File: src/rtl/dispatch_pkg.sv
// Shared constants and types for the 1-to-4 stream dispatcher.
// Channel count, destination width and slot state encoding live here.
package dispatch_pkg;

    localparam int DISP_NCH    = 4;
    localparam int DISP_DEST_W = 2;

    typedef enum logic {
        SLOT_EMPTY = 1'b0,
        SLOT_FULL  = 1'b1
    } slot_state_e;

    // Round-robin successor; the pointer width makes 3 -> 0 wrap for free.
    function automatic logic [DISP_DEST_W-1:0] next_ptr(input logic [DISP_DEST_W-1:0] ptr);
        return ptr + DISP_DEST_W'(1);
    endfunction

endpackage

File: src/rtl/dispatch_slot.sv
// One-entry holding slot for a single dispatcher channel.
// A load in the same cycle as a drain replaces the held beat without a bubble.
module dispatch_slot
    import dispatch_pkg::*;
#(
    parameter int WIDTH = 8
) (
    input  logic             clk,
    input  logic             rst_n,
    input  logic             load,
    input  logic [WIDTH-1:0] d,
    input  logic             ready,
    output logic             valid,
    output logic [WIDTH-1:0] q
);

    slot_state_e      state_q, state_d;
    logic [WIDTH-1:0] data_q, data_d;

    always_ff @(posedge clk or negedge rst_n) begin
        if (!rst_n) begin
            state_q <= SLOT_EMPTY;
            data_q  <= '0;
        end else begin
            state_q <= state_d;
            data_q  <= data_d;
        end
    end

    always_comb begin
        state_d = state_q;
        data_d  = data_q;
        unique case (state_q)
            SLOT_EMPTY: if (load) state_d = SLOT_FULL;
            SLOT_FULL:  if (!load && ready) state_d = SLOT_EMPTY;
        endcase
        // A stalled full slot never sees load because the top holds in_ready low.
        if (load) data_d = d;
    end

    always_comb begin
        valid = (state_q == SLOT_FULL);
        q     = data_q;
    end

endmodule

File: src/rtl/dispatch_1to4.sv
// Registered valid/ready 1-to-4 dispatcher: one input stream routed to four
// one-entry channel slots, addressed by in_dest or by a round-robin pointer.
module dispatch_1to4
    import dispatch_pkg::*;
#(
    parameter int WIDTH = 8,
    parameter bit RR    = 1'b0
) (
    input  logic                       clk,
    input  logic                       rst_n,
    input  logic [WIDTH-1:0]           in_data,
    input  logic [DISP_DEST_W-1:0]     in_dest,
    input  logic                       in_valid,
    output logic                       in_ready,
    output logic [DISP_NCH*WIDTH-1:0]  out_data,
    output logic [DISP_NCH-1:0]        out_valid,
    input  logic [DISP_NCH-1:0]        out_ready,
    output logic [DISP_DEST_W-1:0]     rr_ptr
);

    logic [DISP_DEST_W-1:0] rr_ptr_q, rr_ptr_d;
    logic [DISP_DEST_W-1:0] target;
    logic                   accept;
    logic [DISP_NCH-1:0]    load;

    // in_ready depends only on the target slot, never on in_valid.
    always_comb begin
        target   = RR ? rr_ptr_q : in_dest;
        in_ready = ~out_valid[target] | out_ready[target];
        accept   = in_valid & in_ready;
        load     = accept ? (DISP_NCH'(1) << target) : '0;
        rr_ptr_d = (RR && accept) ? next_ptr(rr_ptr_q) : rr_ptr_q;
    end

    always_ff @(posedge clk or negedge rst_n) begin
        if (!rst_n) begin
            rr_ptr_q <= '0;
        end else begin
            rr_ptr_q <= rr_ptr_d;
        end
    end

    assign rr_ptr = rr_ptr_q;

    for (genvar k = 0; k < DISP_NCH; k++) begin : g_slot
        dispatch_slot #(
            .WIDTH (WIDTH)
        ) u_slot (
            .clk   (clk),
            .rst_n (rst_n),
            .load  (load[k]),
            .d     (in_data),
            .ready (out_ready[k]),
            .valid (out_valid[k]),
            .q     (out_data[k*WIDTH +: WIDTH])
        );

        // A stalled channel must present the same beat on the next cycle.
        a_stall_hold: assert property (
            @(posedge clk) disable iff (!rst_n)
            (out_valid[k] && !out_ready[k]) |=>
                (out_valid[k] && $stable(out_data[k*WIDTH +: WIDTH]))
        );
    end

    a_ptr_fixed: assert property (
        @(posedge clk) disable iff (!rst_n) (!RR) |-> (rr_ptr_q == '0)
    );

endmodule

File: config.mk
export PLATFORM = ihp-sg13g2
export DESIGN_NAME = dispatch_1to4
export DESIGN_NICKNAME = d
export VERILOG_FILES = /design/src/rtl/dispatch_pkg.sv /design/src/rtl/dispatch_slot.sv /design/src/rtl/dispatch_1to4.sv
export SDC_FILE = /design/constraint.sdc
export NUM_CORES = 1
export LEC_CHECK = 0
export ABC_AREA = 1
export BUFFER_PORTS_ARGS = -buffer_cell sg13g2_buf_2
export CAP_MARGIN = 10
export CORE_MARGIN = 18
export CORE_UTILIZATION = 47
export DETAILED_ROUTE_END_ITERATION = 6
export PLACE_DENSITY = 0.89
export SETUP_SLACK_MARGIN = 0.4
export SYNTH_ARGS = -nofsm -noshare
export SYNTH_HDL_FRONTEND = slang
export SYNTH_SLANG_ARGS = --single-unit
File: constraint.sdc
create_clock -name clk -period 1 [get_ports clk]
set_clock_uncertainty 0.15 [all_clocks]
set_input_delay 0.2 -clock clk [delete_from_list [all_inputs] [get_ports clk]]
set_output_delay 0.2 -clock clk [all_outputs]
set_load 0.01 [all_outputs]
==> impl_metrics.json, run 1 <==
{
  "drv_slew": 0,
  "coreArea_um2": 6400,
  "endpoint_kind": "output port",
  "cap_violations": 0,
  "min_period_ps": 1230,
  "hold_path.startpoint": "out_ready[0]",
  "final_antenna_net_count": 0,
  "grt_usage": 0.0770,
  "drc": 0,
  "num_antenna_cells": 0,
  "synth_most_common_cell": "nand2_1",
  "die_h_um": 117,
  "critPathRequiredTime_ps": 650,
  "pwr-share-seq": 0.589,
  "fin_ws_ps": -231,
  "setup_viol": 37,
  "rows": 21,
  "drive_gt1_frac": 0.428,
  "cts-root-buf": "buf_4",
  "synthDistinctLibCells": 17,
  "yosys.area.top_type": "dfrbpq_1",
  "pwr-share-clk": 0.162,
  "wl_metal2_um": 4390,
  "synthFlopType": "dfrbpq_1",
  "syn_inst": 187,
  "synthTopCellsByArea": "dfrbpq_1 (57%), nand2_1 (17%), nand4_1 (11%)",
  "grt_pass1_wl_um": 11400,
  "clock_path_buffers": 2,
  "yosysSeqAreaShare": 0.570,
  "vdd_drop_max_mv": 6.94,
  "fin_crit_sh": 1.23,
  "status": "complete, but fails checks",
  "worst_setup_path_start_kind": "register",
  "p_leak_nw": 142,
  "crit_fanout": 2,
  "syn2layout_area_growth_pct": 57.1,
  "rsz0062_at_grt": "yes",
  "wl_per_cell_um": 22.9,
  "crit_end": "in_ready",
  "place_area_um2": 3940,
  "tap_cells": 0,
  "nFillCells": 280,
  "vias": 1784,
  "crit_arrival_ps": 880,
  "reg2reg_depth": 12,
  "swShare": 0.207,
  "io_pins": 56,
  "r2r_end": "g_slot[1].u_slot.q[2]",
  "final_area_um2": 4860,
  "antenna_found_initial": 0,
  "grt_pass1_vias": 1720,
  "dp_hpwl_um": 5180,
  "drv_fanout": 0,
  "grt.overflow.total": 0,
  "vias_per_cell": 5.37,
  "first_pass_iters": 4,
  "drt_iter0_drc": 108,
  "multi_input_area_um2": 1140,
  "numPortBuffers": 53,
  "clock-sinks": 36,
  "hold_viol_final": 0,
  "reg2reg_from": "g_slot[1].u_slot.valid",
  "synth_seq_cells": 36,
  "p_comb_frac": 0.249,
  "final_nets": 347,
  "drt-total-wl_um": 7600,
  "timing.hold.ws_ps": 34.8,
  "violations": "negative setup slack",
  "insertion_delay_ps": 220,
  "path_class": "register to output port",
  "relSlewSlack": 0.944,
  "register_area_um2": 1800,
  "fmax_ghz": 0.812,
  "die-area_um2": 13700,
  "p_int_mw": 3.27,
  "cts_htree_levels": 3,
  "die_w_um": 117,
  "syn_area_um2": 3090,
  "grt_max_degree": 9,
  "startpoint": "g_slot[0].u_slot.valid",
  "start_util": 0.483,
  "ff2ff_setup_slack_ps": -230,
  "yosys_warnings": 1,
  "p_switching_uw": 856,
  "syn-mean-instance-area_um2": 16.5,
  "numCtsBuffers": 9,
  "synth_common_cells": "nand2_1 (71), dfrbpq_1 (36), nand4_1 (32)",
  "p_per_area_nw_per_um2": 850,
  "place_congestion": 0.489,
  "min_path_type": "primary input to register",
  "wl_metal4_um": 340,
  "metal3_length_um": 2870,
  "synth_top_area_share": 0.570,
  "path_clk_slew_ps": 40,
  "worst_pin_slew_ps": 142,
  "cts_tree": "built"
}
[power groups by stage]
stage / registers, mW / logic [mW] / clock network (mW)
global placement: 2.39 / 0.631 / 0
CTS: 2.40 / 0.903 / 0.680
finish: 2.43 / 1.03 / 0.668
detailed placement: 2.40 / 0.650 / 0
global route: 2.45 / 1.12 / 0.744
floorplan: 2.44 / 0.226 / 0
[per-layer routing]
metal   up-vias  global-route usage  part of all wire
Metal1      936                   -                 -
Metal2      782               0.218              0.58
Metal3       66               0.104              0.38
Metal4        0             0.00140             0.045
Metal5        -                   0                 0
[placed cells by master (no fill, tap or decap)]
cell	netlist	final
buf_1	9	70
tielo	1	2
buf_4	4	14
dfrbpq_1	36	17
nand4_1	32	32
dfrbpq_2	0	19
inv_2	3	5
inv_4	0	1
nand2_2	1	24
nor2b_1	1	1
nor2_1	5	2
o21ai_1	4	4
inv_1	6	7
nor3_2	0	1
nand2_1	71	48
nand3_1	7	7
nor2_2	1	4
buf_2	1	44
buf_8	4	30
[worst min-delay path by stage]
stage / endpoint / depth (start not counted)
floorplan: g_slot[0].u_slot.valid / 1
global placement: g_slot[0].u_slot.q[4] / 2
detailed placement: g_slot[1].u_slot.q[6] / 2
CTS: g_slot[3].u_slot.q[7] / 3
global route: g_slot[3].u_slot.valid / 3
finish: g_slot[0].u_slot.valid / 3
[cells by family (layout without fill, tap and decap cells)]
| group | Yosys count | after routing | synth area share |
|---|---|---|---|
| other cells | 1 | 2 | 0.00235 |
| flops | 36 | 36 | 0.570 |
| simple gates | 119 | 119 | 0.325 |
| buf+inv | 27 | 171 | 0.0910 |
| compound gates | 4 | 4 | 0.0117 |
[worst max-delay path: stages (launching register included)]
cell and delay (ps):
dfrbpq_2 190, inv_2 30, nor3_2 80, nor2_2 50, nand2_2 40, nand2_2 60
buf_8 80, buf_8 70, buf_8 70
[sequential cells by signal, summed over array words and instances (netlist names)]
signal and cells:
g_slot.u_slot.valid 4, g_slot.u_slot.q 32
[area by class of cell]
cell class | count | share of cell area
Clock buffer | 9 | 0.0269
Clock inverter | 4 | 0.00448
Inverter | 9 | 0.0131
Multi-Input combinational cell | 123 | 0.235
Sequential cell | 36 | 0.370
Tie cell | 2 | 0.00299
Timing Repair Buffer | 149 | 0.347
[per-stage QoR]
step                setup TNS (ps)  worst slack, ps  total power [mW]  utilization  instances
floorplan                    -3160            -92.4              2.66            -        188
global placement             -8920             -258              3.03        0.616        274
detailed placement          -10070             -293              3.05        0.616        274
CTS                          -7290             -252              3.99        0.721        320
global route                -10230             -307              4.32        0.759        332
finish                       -7240             -231              4.13        0.759        332
[what timing repair did]
| action | in CTS | in global routing |
|---|---|---|
| pin swaps | 3 | 3 |
| gates resized for setup | 50 | 27 |
| endpoints found under the hold margin | 0 | 0 |
| hold buffers | 0 | 0 |
| setup buffers | 33 | 12 |
| endpoints found under the setup margin | 83 | 73 |
(Power assumes the default switching activity.)
==> run 2, diff against run 1 <==
--- a/config.mk
+++ b/config.mk
@@ -9,9 +9,10 @@
 export BUFFER_PORTS_ARGS = -buffer_cell sg13g2_buf_2
 export CAP_MARGIN = 10
 export CORE_MARGIN = 18
-export CORE_UTILIZATION = 47
+export CORE_UTILIZATION = 48
+export CTS_BUF_LIST = sg13g2_buf_2
 export DETAILED_ROUTE_END_ITERATION = 6
-export PLACE_DENSITY = 0.89
+export PLACE_DENSITY = 0.9
 export SETUP_SLACK_MARGIN = 0.4
 export SYNTH_ARGS = -nofsm -noshare
 export SYNTH_HDL_FRONTEND = slang
==> impl_metrics.json, run 2 (synthesis results as in run 1) <==
{
  "nFillCells": 236,
  "register_area_um2": 1790,
  "io_pins": 56,
  "grt_usage": 0.0710,
  "final_common_cell": "nand2_1",
  "rsz0062_at_grt": "yes",
  "drt-total-wl_um": 7080,
  "place_ws_ps": -306,
  "tns_ps": -5190,
  "drv_slew": 0,
  "vias": 1734,
  "cap_violations": 0,
  "fin_ws_ps": -213,
  "setup_viol": 38,
  "start_util": 0.513,
  "hold_viol_final": 0,
  "first_pass_iters": 4,
  "clock-sinks": 36,
  "fin_crit_sh": 1.21,
  "final_nets": 344,
  "wl_metal4_um": 291,
  "reg2reg_from": "g_slot[3].u_slot.valid",
  "min_path_type": "primary input to register",
  "worst_pin_slew_ps": 166,
  "die_w_um": 116,
  "drt_iter0_drc": 140,
  "grt_pass1_vias": 1737,
  "holdBufCountCts": 0,
  "status": "complete, but fails checks",
  "crit_arrival_ps": 860,
  "critPathRequiredTime_ps": 650,
  "multi_input_area_um2": 1050,
  "relSlewSlack": 0.934,
  "syn2layout_area_growth_pct": 49.2,
  "startpoint": "g_slot[3].u_slot.valid",
  "cts_tree": "built",
  "drive_gt1_frac": 0.337,
  "rows": 20,
  "numCtsBuffers": 9,
  "die-area_um2": 13500,
  "antenna_found_initial": 0,
  "drv_fanout": 0,
  "vdd_drop_max_mv": 6.70,
  "num_antenna_cells": 0,
  "largest_reg_flops": 32,
  "final_cells": 329,
  "fmax_ghz": 0.825,
  "insertion_delay_ps": 230,
  "final_antenna_net_count": 0,
  "violations": "negative setup slack",
  "cts_htree_levels": 3,
  "clock_path_buffers": 2,
  "tap_cells": 0,
  "dp_hpwl_um": 5300,
  "hold_path.startpoint": "out_ready[3]",
  "vias_per_cell": 5.27,
  "die_h_um": 116,
  "path_class": "register to output port",
  "place_congestion": 0.483,
  "wl_per_cell_um": 21.5,
  "drc": 0,
  "grt_max_degree": 9,
  "metal3_length_um": 2990,
  "p_per_area_nw_per_um2": 834,
  "cts-root-buf": "buf_2",
  "p_leak_nw": 133,
  "grt_pass1_wl_um": 10800,
  "most-common-layout-cells": "nand2_1 (71), buf_1 (69), buf_2 (57), nand4_1 (32), buf_8 (26)",
  "wl_metal2_um": 3800,
  "min_period_ps": 1210,
  "worst_setup_path_start_kind": "register",
  "crit_fanout": 2,
  "grt.overflow.total": 0,
  "path_clk_slew_ps": 50,
  "coreArea_um2": 6020,
  "endpoint_kind": "output port",
  "numPlacedInstances": 273,
  "numPortBuffers": 53
}
run 2: cell types whose count changed in the layout (fill, tap and decap cells not counted), moves of 4 or more:
cell,change
nand2_1,+23
nand2_2,-23
buf_2,+13
buf_4,-11
dfrbpq_1,+5
dfrbpq_2,-5
buf_8,-4
run 2: layout make-up:
type	instances	area share
clock buffer	9	0.0177
clock inverter	4	0.00472
inverter	9	0.0130
multi-input combinational	123	0.228
sequential	36	0.388
tie	2	0.00315
timing repair buffer	146	0.345
run 2: per-layer routing:
metal,vias up,GRT usage,part of all wire
Metal1,931,-,-
Metal2,753,0.184,0.54
Metal3,50,0.108,0.42
Metal4,0,0.00244,0.041
Metal5,-,0,0
run 2: what timing repair did:
item / in CTS / in global routing
endpoints found under the hold margin: 0 / 3
pin swaps: 4 / 3
gates resized for setup: 10 / 29
setup buffers: 27 / 16
endpoints found under the setup margin: 73 / 73
run 2: report_power, final:
| group | internal [mW] | total [mW] | switching [mW] |
|---|---|---|---|
| clock | 0.189 | 0.506 | 0.317 |
| sequential | 2.31 | 2.41 | 0.102 |
| combinational | 0.545 | 0.935 | 0.390 |
run 2: metrics by stage:
stage	hold slack [ps]	total power, mW	cell area [µm²]	utilization
6_report	17.7	3.85	4610	0.766
3_3_place_gp	124	3.02	3920	0.652
4_1_cts	6.01	3.66	4290	0.712
3_5_place_dp	127	3.05	3920	0.652
5_1_grt	-13.9	4.02	4610	0.766
2_1_floorplan	124	2.66	3100	-
run 2: worst max-delay path, cell delays in order, from the launching register on:
cell and delay, ps:
dfrbpq_1 200, buf_1 80, buf_1 70, buf_1 70, buf_1 70, buf_1 70, buf_2 80
run 2: path summary, 6_finish.rpt:
| kind | to | slack, ps | cells past startpoint |
|---|---|---|---|
| setup / recovery | out_valid[3] | -210 | 6 |
| min in group asynchronous | g_slot[2].u_slot.q[0] | 30 | 1 |
| hold / removal | g_slot[3].u_slot.valid | 20 | 3 |
| max in group asynchronous | g_slot[1].u_slot.q[3] | 400 | 3 |
| hold reg to reg | g_slot[2].u_slot.q[5] | 160 | 2 |
| setup reg to reg | g_slot[1].u_slot.q[5] | -210 | 10 |
==> run 3, diff against run 2 <==
--- a/config.mk
+++ b/config.mk
@@ -9,11 +9,10 @@
 export BUFFER_PORTS_ARGS = -buffer_cell sg13g2_buf_2
 export CAP_MARGIN = 10
 export CORE_MARGIN = 18
-export CORE_UTILIZATION = 48
+export CORE_UTILIZATION = 53
 export CTS_BUF_LIST = sg13g2_buf_2
 export DETAILED_ROUTE_END_ITERATION = 6
-export PLACE_DENSITY = 0.9
-export SETUP_SLACK_MARGIN = 0.4
+export PLACE_DENSITY = 0.94
 export SYNTH_ARGS = -nofsm -noshare
 export SYNTH_HDL_FRONTEND = slang
 export SYNTH_SLANG_ARGS = --single-unit
==> constraint.sdc (replaced) <==
create_clock -name clk -period 1.3 [get_ports clk]
set_clock_uncertainty 0.15 [all_clocks]
set_input_delay 0.26 -clock clk [delete_from_list [all_inputs] [get_ports clk]]
set_output_delay 0.26 -clock clk [all_outputs]
set_load 0.01 [all_outputs]
==> impl_metrics.json, run 3 (synthesis results as in run 1) <==
{
  "global_route.usage.metal4": 0,
  "die_w_um": 112,
  "drc": 0,
  "clock-sinks": 36,
  "grt_pass1_vias": 1646,
  "drt-total-wl_um": 6970,
  "die-area_um2": 12600,
  "ff2ff_setup_slack_ps": -30,
  "status": "complete, but fails checks",
  "drv_fanout": 0,
  "first_pass_iters": 4,
  "endpoint_kind": "register",
  "crit_fanout": 8,
  "place_ws_ps": -123,
  "place_area_um2": 3760,
  "rows": 19,
  "busiest_layer": "Metal2",
  "critPathRequiredTime_ps": 1270,
  "drive_gt1_frac": 0.346,
  "cts-root-buf": "buf_2",
  "final_nets": 304,
  "r2r_end": "g_slot[1].u_slot.q[4]",
  "antenna_found_initial": 0,
  "cap_violations": 0,
  "grt_usage": 0.0779,
  "cts_htree_levels": 3,
  "path_class": "register to register",
  "vdd_drop_max_mv": 7.13,
  "gr-usage-metal2": 0.218,
  "pwr-share-seq": 0.672,
  "min_period_ps": 1330,
  "tap_cells": 0,
  "hold_viol_final": 0,
  "grt_pass1_wl_um": 10600,
  "p_int_mw": 2.15,
  "coreArea_um2": 5450,
  "min_path_type": "primary input to register",
  "p_per_area_nw_per_um2": 669,
  "numPortBuffers": 53,
  "place_congestion": 0.484,
  "drt_iter0_drc": 119,
  "dp_hpwl_um": 5220,
  "violations": "negative setup slack",
  "p_switching_uw": 574,
  "final_area_um2": 4070,
  "crit_end": "g_slot[1].u_slot.q[4]",
  "fin_crit_sh": 1.02,
  "setup_viol": 12,
  "vias": 1695,
  "drv_slew": 0,
  "reg2reg_depth": 12,
  "cts_tree": "built",
  "vias_per_cell": 5.87,
  "syn2layout_area_growth_pct": 31.5,
  "grt_max_degree": 9,
  "num_antenna_cells": 0,
  "worst_setup_path_start_kind": "register",
  "timing.hold.ws_ps": 11.1,
  "path_clk_slew_ps": 70,
  "p_comb_frac": 0.186,
  "fmax_ghz": 0.753,
  "metal3_usage": 0.108,
  "swShare": 0.211,
  "die_h_um": 112,
  "relSlewSlack": 0.922,
  "fin_ws_ps": -28.4,
  "numCtsBuffers": 9,
  "most-common-layout-cells": "nand2_1 (67), buf_2 (65), buf_1 (36), nand4_1 (32), dfrbpq_1 (32)",
  "final_util": 0.747,
  "p_total_mw": 2.72,
  "final_antenna_net_count": 0,
  "startpoint": "g_slot[0].u_slot.valid",
  "wl_per_cell_um": 24.1,
  "insertion_delay_ps": 240,
  "grt.overflow.total": 0,
  "rsz0062_at_grt": "yes",
  "clock_path_buffers": 2,
  "start_util": 0.568,
  "largest_reg_flops": 32,
  "final_common_cell": "nand2_1",
  "io_pins": 56,
  "worst_pin_slew_ps": 197,
  "pwr-share-clk": 0.142,
  "crit_arrival_ps": 1300,
  "reg2reg_from": "g_slot[0].u_slot.valid",
  "p_leak_nw": 118
}
run 3: cell count changes in the layout (fill, tap and decap cells not counted), moves of 8 or more:
cell,change
buf_8,-20
dfrbpq_1,+10
buf_1,-33
dfrbpq_2,-10
buf_2,+8
run 3: power groups by stage:
stage / combinational [mW] / sequential, mW / clock, mW
after CTS: 0.491 / 1.82 / 0.395
final: 0.507 / 1.83 / 0.387
after floorplan: 0.174 / 1.88 / 0
after global routing: 0.563 / 1.84 / 0.435
after global placement: 0.458 / 1.84 / 0
after detailed placement: 0.473 / 1.84 / 0
run 3: routing by layer:
metal | part of all wire | wire length (µm)
Metal2 | 0.55 | 3840
Metal3 | 0.41 | 2850
Metal4 | 0.041 | 283
Metal5 | 0 | 0
run 3: cell type report:
| cell class | count | area (µm²) |
|---|---|---|
| clock inverter | 4 | 21.8 |
| inverter | 9 | 63.5 |
| sequential | 36 | 1770 |
| tie | 2 | 14.5 |
| clock buffer | 9 | 81.6 |
| multi-input combinational | 123 | 1080 |
| timing repair buffer | 106 | 1030 |
| fill | 232 | 1380 |
run 3: through the flow:
stage,TNS (ps),cells
after CTS,0,286
after floorplan,0,188
final,-149,289
after global placement,-332,266
after global routing,-2140,289
after detailed placement,-3180,266
run 3: worst min path at each step:
stage                                 startpoint                endpoint  slack, ps  depth (start not counted)
final                               out_ready[2]  g_slot[2].u_slot.valid         10                          2
after global routing                out_ready[2]  g_slot[2].u_slot.valid          2                          2
after CTS                           out_ready[2]  g_slot[2].u_slot.valid          2                          2
after detailed placement   g_slot[3].u_slot.q[3]   g_slot[3].u_slot.q[3]        130                          2
after global placement     g_slot[2].u_slot.q[6]   g_slot[2].u_slot.q[6]        120                          2
after floorplan           g_slot[2].u_slot.valid  g_slot[2].u_slot.valid        120                          2
run 3: worst max-delay path, stage by stage, from the launching register on:
cell and delay (ps):
dfrbpq_2 210, inv_4 30, nor3_2 90, nor2_2 60
nand2_2 40, nand2_2 70, buf_1 90, buf_8 80
buf_1 80, nand3_1 50, buf_4 120, nand2_1 80
nand2_1 40
run 3: what timing repair did:
item                       4_1_cts  5_1_grt
gates resized for setup          6       19
pin swaps                        0        6
hold endpoints to repair         2        0
setup endpoints to repair        1       37
hold buffers                     2        0
setup buffers                    5        3
